===== src/rtl/muldiv_seq_if.sv =====
// Issue/result bundle between the ID stage and the multi-cycle MUL/DIV sequencer.
// master = ID stage side, slave = muldiv_seq.
interface muldiv_seq_if #(
    parameter int unsigned WIDTH = 32
);
    logic             start;
    logic [1:0]       op;
    logic [WIDTH-1:0] src_a;
    logic [WIDTH-1:0] src_b;
    logic             hi_we;
    logic             lo_we;
    logic [WIDTH-1:0] wdata;
    logic             rd_hilo;
    logic             cancel;
    logic             busy;
    logic             stall;
    logic             done;
    logic [WIDTH-1:0] hi;
    logic [WIDTH-1:0] lo;

    modport master (
        output start, op, src_a, src_b, hi_we, lo_we, wdata, rd_hilo, cancel,
        input  busy, stall, done, hi, lo
    );

    modport slave (
        input  start, op, src_a, src_b, hi_we, lo_we, wdata, rd_hilo, cancel,
        output busy, stall, done, hi, lo
    );
endinterface


===== src/rtl/muldiv_seq.sv =====
// Multi-cycle MULT/MULTU/DIV/DIVU sequencer owning HI/LO: radix-2 shift-add multiply and
// restoring divide on one work register. Define MULDIV_EARLY_OUT_EN for multiply early exit.
module muldiv_seq #(
    parameter int unsigned WIDTH = 32,
    parameter int unsigned CNT_W = 6
) (
    input logic         clk,
    input logic         rst,
    muldiv_seq_if.slave bus
);

`ifdef MULDIV_EARLY_OUT_EN
    localparam logic EarlyOut = 1'b1;
`else
    localparam logic EarlyOut = 1'b0;
`endif

    typedef enum logic [1:0] {StIdle, StCalc, StFix} state_e;

    state_e state_q, state_d;

    // Operation context captured at accept
    logic               div_q;
    logic               sa_q;
    logic               sb_q;
    logic               div_zero_q;
    logic [CNT_W-1:0]   cnt_q;
    logic [2*WIDTH-1:0] work_q;
    logic [2*WIDTH-1:0] mcand_q;
    logic [WIDTH-1:0]   mplier_q;

    logic [WIDTH-1:0]   hi_q, lo_q;
    logic               done_q;

    // Decoded request
    logic               accept;
    logic               op_div_in;
    logic               op_uns_in;
    logic               sa_in;
    logic               sb_in;
    logic               div_zero_in;
    logic [WIDTH-1:0]   abs_a;
    logic [WIDTH-1:0]   abs_b;

    // Iteration step
    logic [2*WIDTH-1:0] mul_step;
    logic [2*WIDTH-1:0] div_step;
    logic [WIDTH:0]     rem_shift;
    logic [WIDTH:0]     rem_diff;
    logic               mul_rest_zero;
    logic               last_iter;

    // Sign fix-up
    logic [2*WIDTH-1:0] prod;
    logic [WIDTH-1:0]   quo;
    logic [WIDTH-1:0]   rem;
    logic [WIDTH-1:0]   res_hi;
    logic [WIDTH-1:0]   res_lo;

    // FSM outputs
    logic               idle;
    logic               busy;
    logic               calc_en;
    logic               fix_en;

    always_comb begin
        op_div_in   = bus.op[1];
        op_uns_in   = bus.op[0];
        sa_in       = ~op_uns_in & bus.src_a[WIDTH-1];
        sb_in       = ~op_uns_in & bus.src_b[WIDTH-1];
        abs_a       = sa_in ? -bus.src_a : bus.src_a;
        abs_b       = sb_in ? -bus.src_b : bus.src_b;
        div_zero_in = op_div_in & (bus.src_b == '0);
        accept      = idle & bus.start & ~bus.cancel;
    end

    always_comb begin
        mul_step      = mplier_q[0] ? work_q + mcand_q : work_q;
        // Partial remainder needs one extra bit before the trial subtract
        rem_shift     = work_q[2*WIDTH-1:WIDTH-1];
        rem_diff      = rem_shift - {1'b0, mplier_q};
        div_step      = rem_diff[WIDTH]
                      ? {rem_shift[WIDTH-1:0], work_q[WIDTH-2:0], 1'b0}
                      : {rem_diff[WIDTH-1:0], work_q[WIDTH-2:0], 1'b1};
        mul_rest_zero = (mplier_q >> 1) == '0;
        last_iter     = (cnt_q == CNT_W'(1)) | (EarlyOut & ~div_q & mul_rest_zero);
    end

    always_comb begin
        prod = (sa_q ^ sb_q) ? -work_q : work_q;
        quo  = work_q[WIDTH-1:0];
        rem  = work_q[2*WIDTH-1:WIDTH];
        if (div_zero_q) begin
            // work_q low half holds the raw dividend in this case
            res_hi = work_q[WIDTH-1:0];
            res_lo = '1;
        end else if (div_q) begin
            res_hi = sa_q ? -rem : rem;
            res_lo = (sa_q ^ sb_q) ? -quo : quo;
        end else begin
            res_hi = prod[2*WIDTH-1:WIDTH];
            res_lo = prod[WIDTH-1:0];
        end
    end

    always_ff @(posedge clk) begin
        if (rst) begin
            state_q <= StIdle;
        end else begin
            state_q <= state_d;
        end
    end

    always_comb begin
        state_d = state_q;
        unique case (state_q)
            StIdle: begin
                if (accept) begin
                    state_d = div_zero_in ? StFix : StCalc;
                end
            end
            StCalc: begin
                if (last_iter) begin
                    state_d = StFix;
                end
            end
            StFix:   state_d = StIdle;
            default: state_d = StIdle;
        endcase
        if (bus.cancel) begin
            state_d = StIdle;
        end
    end

    always_comb begin
        idle    = (state_q == StIdle);
        busy    = ~idle;
        calc_en = (state_q == StCalc);
        fix_en  = (state_q == StFix) & ~bus.cancel;
    end

    always_ff @(posedge clk) begin
        if (accept) begin
            div_q      <= op_div_in;
            sa_q       <= sa_in;
            sb_q       <= sb_in;
            div_zero_q <= div_zero_in;
            cnt_q      <= CNT_W'(WIDTH);
            mcand_q    <= {{WIDTH{1'b0}}, abs_a};
            mplier_q   <= abs_b;
            work_q     <= op_div_in ? {{WIDTH{1'b0}}, (div_zero_in ? bus.src_a : abs_a)}
                                    : '0;
        end else if (calc_en) begin
            cnt_q <= cnt_q - CNT_W'(1);
            if (div_q) begin
                work_q <= div_step;
            end else begin
                work_q   <= mul_step;
                mcand_q  <= mcand_q << 1;
                mplier_q <= mplier_q >> 1;
            end
        end
    end

    always_ff @(posedge clk) begin
        if (rst) begin
            hi_q   <= '0;
            lo_q   <= '0;
            done_q <= 1'b0;
        end else begin
            done_q <= fix_en;
            if (fix_en) begin
                hi_q <= res_hi;
                lo_q <= res_lo;
            end else if (idle & ~bus.start) begin
                // MTHI/MTLO only land when no op is being issued
                if (bus.hi_we) hi_q <= bus.wdata;
                if (bus.lo_we) lo_q <= bus.wdata;
            end
        end
    end

    assign bus.busy  = busy;
    assign bus.stall = busy & (bus.start | bus.rd_hilo | bus.hi_we | bus.lo_we);
    assign bus.done  = done_q;
    assign bus.hi    = hi_q;
    assign bus.lo    = lo_q;

endmodule

===== src/flat_wrapper.sv =====
// flat-port wrapper written by rule: the top's interface ports become plain ports
module muldiv_seq_flat 
#(
    parameter int unsigned WIDTH = 32,
    parameter int unsigned CNT_W = 6
)
  (clk, rst, bus_start, bus_op, bus_src_a, bus_src_b, bus_hi_we, bus_lo_we, bus_wdata, bus_rd_hilo, bus_cancel, bus_busy, bus_stall, bus_done, bus_hi, bus_lo);
  muldiv_seq_if #(.WIDTH(WIDTH)) bus_i ();
  input logic clk;
  input logic rst;
  input wire logic [$bits(bus_i.start)-1:0] bus_start;
  input wire logic [$bits(bus_i.op)-1:0] bus_op;
  input wire logic [$bits(bus_i.src_a)-1:0] bus_src_a;
  input wire logic [$bits(bus_i.src_b)-1:0] bus_src_b;
  input wire logic [$bits(bus_i.hi_we)-1:0] bus_hi_we;
  input wire logic [$bits(bus_i.lo_we)-1:0] bus_lo_we;
  input wire logic [$bits(bus_i.wdata)-1:0] bus_wdata;
  input wire logic [$bits(bus_i.rd_hilo)-1:0] bus_rd_hilo;
  input wire logic [$bits(bus_i.cancel)-1:0] bus_cancel;
  output wire logic [$bits(bus_i.busy)-1:0] bus_busy;
  output wire logic [$bits(bus_i.stall)-1:0] bus_stall;
  output wire logic [$bits(bus_i.done)-1:0] bus_done;
  output wire logic [$bits(bus_i.hi)-1:0] bus_hi;
  output wire logic [$bits(bus_i.lo)-1:0] bus_lo;
  assign bus_i.start = bus_start;
  assign bus_i.op = bus_op;
  assign bus_i.src_a = bus_src_a;
  assign bus_i.src_b = bus_src_b;
  assign bus_i.hi_we = bus_hi_we;
  assign bus_i.lo_we = bus_lo_we;
  assign bus_i.wdata = bus_wdata;
  assign bus_i.rd_hilo = bus_rd_hilo;
  assign bus_i.cancel = bus_cancel;
  assign bus_busy = bus_i.busy;
  assign bus_stall = bus_i.stall;
  assign bus_done = bus_i.done;
  assign bus_hi = bus_i.hi;
  assign bus_lo = bus_i.lo;
  muldiv_seq #(.WIDTH(WIDTH), .CNT_W(CNT_W)) u_core (.clk(clk), .rst(rst), .bus(bus_i));
endmodule

===== config.mk =====
export PLATFORM = asap7
export DESIGN_NAME = muldiv_seq_flat
export DESIGN_NICKNAME = d
export VERILOG_FILES = /design/src/rtl/muldiv_seq_if.sv /design/src/rtl/muldiv_seq.sv /design/src/flat_wrapper.sv
export SDC_FILE = /design/constraint.sdc
export NUM_CORES = 1
export LEC_CHECK = 0
export BUFFER_PORTS_ARGS = -buffer_cell BUFx2_ASAP7_75t_R
export CAP_MARGIN = 20
export CORE_AREA = 1.5 1.5 49.2 25.6
export CORNER = TC
export DETAILED_ROUTE_END_ITERATION = 12
export DIE_AREA = 0 0 50.7 27.1
export PLACE_DENSITY_LB_ADDON = 0.08
export SLEW_MARGIN = 20
export SYNTH_ARGS = -nofsm -noshare
export SYNTH_HDL_FRONTEND = slang
export SYNTH_SLANG_ARGS = --single-unit

===== constraint.sdc =====
# times in ps, capacitances in fF
create_clock -name clk -period 1172 [get_ports clk]
set_input_delay 175.8 -clock clk [delete_from_list [all_inputs] [get_ports clk]]
set_output_delay 175.8 -clock clk [all_outputs]
set_load 1 [all_outputs]

* Word level (Yosys, flattened, before mapping)
Cells that the tools add are included.
** Storage, ports and cells
- Output and inout port bits :: 67
- Word-level logic and storage cells :: 90
- Register bits :: 237
** Cells by class
- Equal/unequal tests :: 6
- Multiplexer cells :: 32
- Bitwise logic cells :: 17
- Add/sub/neg operators :: 8
- Reductions and logical operators :: 14
** Operator list (count)
- $mux W32 :: 22
- $mux W64 :: 6
- $neg A32 Y32 :: 4
- $add A64 B64 Y64 :: 1
- $neg A64 Y64 :: 1
- $sub A33 B32 Y33 :: 1
- $logic_not A32 Y1 :: 1
- $reduce_and A2 Y1 :: 6
- $and A1 B1 Y1 :: 8
- $reduce_bool A2 Y1 :: 4
- $eq A6 B1 Y1 const B :: 1
- $mux W2 :: 3
- $sub A6 B1 Y6 const B :: 1
- $not A1 Y1 :: 5
- $ne A2 B1 Y1 const B :: 2
- $pmux W2 S2 :: 1
- $or A1 B1 Y1 :: 3
- $reduce_bool A3 Y1 :: 1
- $eq A2 B1 Y1 const B :: 1
- $eq A2 B2 Y1 const B :: 1
- $logic_not A2 Y1 :: 1
- $ne A2 B2 Y1 const B :: 1
- $reduce_or A2 Y1 :: 1
- $xor A1 B1 Y1 :: 1

* Depth between registers and ports, before layout
- Depth in word-level cells :: 6
- Mapped depth :: 14
- Gate-level depth less buffers :: 13

* Worst setup path after synthesis
OpenSTA, ideal clock, no wires.
- Kind :: input to register
- Start :: in bus_src_b[4]
- End :: reg u_core.work_q[20]
- Cell stages on the path :: 11
- Setup slack :: 542.2 ps
- Data required time :: 1153.4 ps
- Library setup time :: 18.6 ps
- Arrival time :: 611.1 ps
- Path buffers :: 1
- Cell sequence :: OR5x1 OR5x1 OR3x1 OR4x1 OR4x1 OR3x1 BUFx3 AND3x1 XOR2x2 AO21x1 OA21x2
** On the way
- Cells in the longest elaborated chain, start to end :: 5
** Ends and longest elaborated chain
- from (decl) :: RTL line flat_wrapper.sv:14 : input wire logic [$bits(bus_i.src_b)-1:0] bus_src_b;
- $logic_not A32 Y1 :: RTL line muldiv_seq.sv:73 : div_zero_in = op_div_in & (bus.src_b == '0);
- $and A1 B1 Y1 :: RTL line muldiv_seq.sv:73
- $mux W32 (2 in a row) :: RTL line muldiv_seq.sv:151 : work_q <= op_div_in ? {{WIDTH{1'b0}}, (div_zero_in ? bus.src_a : abs_a)}
- $mux W64 :: RTL line muldiv_seq.sv:143 : if (accept) begin
- to (signal assigned) :: RTL line muldiv_seq.sv:151
- to (signal assigned) :: RTL line muldiv_seq.sv:156 : work_q <= div_step;
- to (signal assigned) :: RTL line muldiv_seq.sv:158 : work_q <= mul_step;
- to (decl) :: RTL line muldiv_seq.sv:28 : logic [2*WIDTH-1:0] work_q;
Every way passes these cells.
A chain may end at the register's enable or synchronous reset.

* Worst setup path after layout
- Start :: in bus_src_b[0]
- End :: reg u_core.work_q[23]
The elaborated chain is that of the path after synthesis.

==> flow_metrics.tcl <==
set metrics [dict create \
    run_status "complete, no violations" \
    cts-buffers-inserted 16 \
    ys_seq_area_share_pct 20.4 \
    grt_first_pass_wirelength_um 15800 \
    crit_fanout 32 \
    synth-simple-area-share_pct 21.6 \
    worstPathArrival_ps 773 \
    slew_headroom_pct 29.5 \
    synth_top_area_cell "DFFHQNx1" \
    clk_pin_slew_ps 17 \
    drt-m2-wl_um 5310 \
    yosys_warnings 1 \
    grt_pass1_vias 23600 \
    place.gp.congestion 0.590 \
    synth_comb_area_leader "compound AO/OA/AOI/OAI gates" \
    vias 26800 \
    min_path_type "flop to flop" \
    start_util_pct 29.9 \
    synth.distinct_cells 42 \
    maxCapViolCount 0 \
    clk_path_buf_depth 3 \
    cts-hold-fix-buffers 0 \
    grt_max_degree 68 \
    tightest_slew_ps 226 \
    syn_nets 2950 \
    cts_tree "done" \
    syn-cell-area_um2 339 \
    power_density_mw_per_mm2 3730 \
    cts.htree.levels 1 \
    synth-compound-area-share_pct 31.0 \
    synth-seq-cells 237 \
    ys.flop_type "DFFHQNx1" \
    start_kind "primary input" \
    ys_top_cells_by_area "DFFHQNx1, XNOR2x2, AO21x1, OA21x2, XOR2x2" \
    postRouteAntennaNets 0 \
    ios 172 \
    m3_length_um 5130 \
    synth-xor-area-share_pct 16.2 \
    required_ps 1237 \
    cts_root_buf "BUFx16f" \
    highest_layer "M5" \
    dp_hpwl_um 8810 \
    antennaDiodeCount 0 \
    post-route-drc-count 0 \
    rsz0062_at_grt "no" \
    final_nets 2951 \
    placementRows 88 \
    synth_fa_ha_area_share_pct 3.18 \
    fp.dieH_um 27.1 \
    intPower_uw 818 \
    whs_path_depth 1 \
    end_kind "flop" \
    first_pass_iters 4 \
    clock_latency_ps 80 \
    routed_wl_um 11400 \
    ir_drop_mv 1.25 \
    period_share_pct 60.4 \
    reg2reg_slack_ps 531 \
    synth_most_common_cell "AO21x1" \
    critPathKind "primary input to flop" \
    setup_ws_ps 464 \
    wl_m4_um 674 \
    overflow 0 \
    skew_ps 7.88 \
    coreArea_mm2 0.00113 \
    synth_top_cell_area_share_pct 20.4 \
    drtIter0Drc 534 \
    io_buffers 171 \
    dieArea_mm2 0.00137 \
    clockPowerShare_pct 19.9 \
    vias_per_cell 8.70 \
    pwr-share-seq_pct 29.1 \
    drive_above_1_share_pct 45.2 \
    setup_tns_ps 0 \
    cts_resized 0 \
    cts_num_sinks 237 \
    synth_common_cells "AO21x1, DFFHQNx1, INVx1, OA21x2, BUFx2" \
    fin_crit_ps 708 \
    rr_worst_depth 11 \
    cts_setup_buffers 0 \
    die_x_um 50.7 \
    dp_slack_ps 400 \
    comb_power_share_pct 51.0 \
    p_leak_nw 323 \
    maxSlewViolCount 0 \
    setup_violations 0 \
    synth.avg_cell_area_um2 0.119 \
    async_reset_ff_share_pct 0 \
    power.share.switching_pct 38.0 \
    area_growth_pct 4.56 \
    wl_per_cell_um 3.69 \
    syn_inst 2843 \
    hold_viol 0 \
    timing.fmax_mhz 1410 \
    grtUsageTotal_pct 9.52 \
    power.switching_uw 502 \
]
==> stage by stage <==
step | instances | power (mW) | hold slack, ps | instance area (µm²) | util, %
2_1_floorplan | 2843 | 0.956 | 53.3 | 339 | -
3_3_place_gp | 3037 | 1.06 | 54.6 | 343 | 30.3
3_5_place_dp | 3044 | 1.06 | 55.5 | 344 | 30.4
4_1_cts | 3072 | 1.32 | 56.0 | 354 | 31.2
5_1_grt | 3075 | 1.36 | 58.0 | 354 | 31.3
6_report | 3075 | 1.32 | 55.8 | 354 | 31.3
==> worst paths after layout <==
check,from,end
max,bus_src_b[0],u_core.work_q[23]$_DFFE_PP_
min,u_core.mcand_q[63]$_SDFFE_PP0P_,u_core.mcand_q[63]$_SDFFE_PP0P_
max reg2reg,u_core.work_q[38]$_SDFFCE_PP0P_,u_core.work_q[62]$_SDFFCE_PP0P_
min reg2reg,u_core.mcand_q[63]$_SDFFE_PP0P_,u_core.mcand_q[63]$_SDFFE_PP0P_
==> cell type report <==
type,instances,area [µm²]
Sequential cell,237,69.1
Inverter,223,9.81
Multi-Input combinational cell,2168,244
Tap cell,221,6.44
Clock buffer,26,8.50
Fill cell,5554,779
Clock inverter,2,0.671
Timing Repair Buffer,198,15.6
==> flip-flops by register name, summed over array words and instances (netlist names) <==
name / cells
u_core.sb_q: 1
u_core.mcand_q: 64
u_core.sa_q: 1
u_core.bus.lo: 32
u_core.bus.done: 1
u_core.mplier_q: 32
u_core.cnt_q: 6
u_core.state_q: 2
u_core.work_q: 64
u_core.bus.hi: 32
u_core.div_zero_q: 1
u_core.div_q: 1
==> cell families after synthesis <==
logic type | Yosys count
flops | 237
compound gates | 932
fa+ha+maj | 81
xor+xnor | 342
simple gates | 813
buf+inv | 438
==> power groups by stage <==
stage | registers, mW | logic (mW) | clock network (mW)
after floorplan | 0.326 | 0.629 | 0
after global placement | 0.394 | 0.670 | 0
after detailed placement | 0.393 | 0.669 | 0
after CTS | 0.385 | 0.672 | 0.266
after global routing | 0.389 | 0.702 | 0.274
final | 0.385 | 0.673 | 0.263
==> metal layers <==
metal	vias up	track usage, %
M2	15500	24.7
M6	0	0
M4	199	1.93
M1	9912	-
M3	1184	18.3
M5	0	1.21
M7	-	0
==> worst max-delay path, cell delays in order <==
cell and delay [ps]:
BUFx2 22, OR5x1 54, OR5x1 66, OR3x1 47
OR4x1 58, OR4x1 60, OR3x1 37, BUFx3 30
INVx4 72, OA21x2 40, AO221x1 27, OA21x2 22
==> cells in the final DEF, fill, tap and decap left out, drive strengths merged, types with 7 or more instances in the layout <==
cell	instances
AND2	168
AND3	102
AND4	54
AND5	20
AO21	270
AO22	19
AO221	66
AO32	24
AOI21	56
AOI211	16
BUF	224
DFFHQN	237
INV	223
MAJ	79
NAND2	201
NOR2	80
OA21	222
OA211	105
OA22	15
OA222	8
OAI21	57
OAI22	49
OR2	113
OR3	51
OR4	12
OR5	7
XNOR2	214
XOR2	128
No activity file was read; power rests on OpenSTA's default activity.
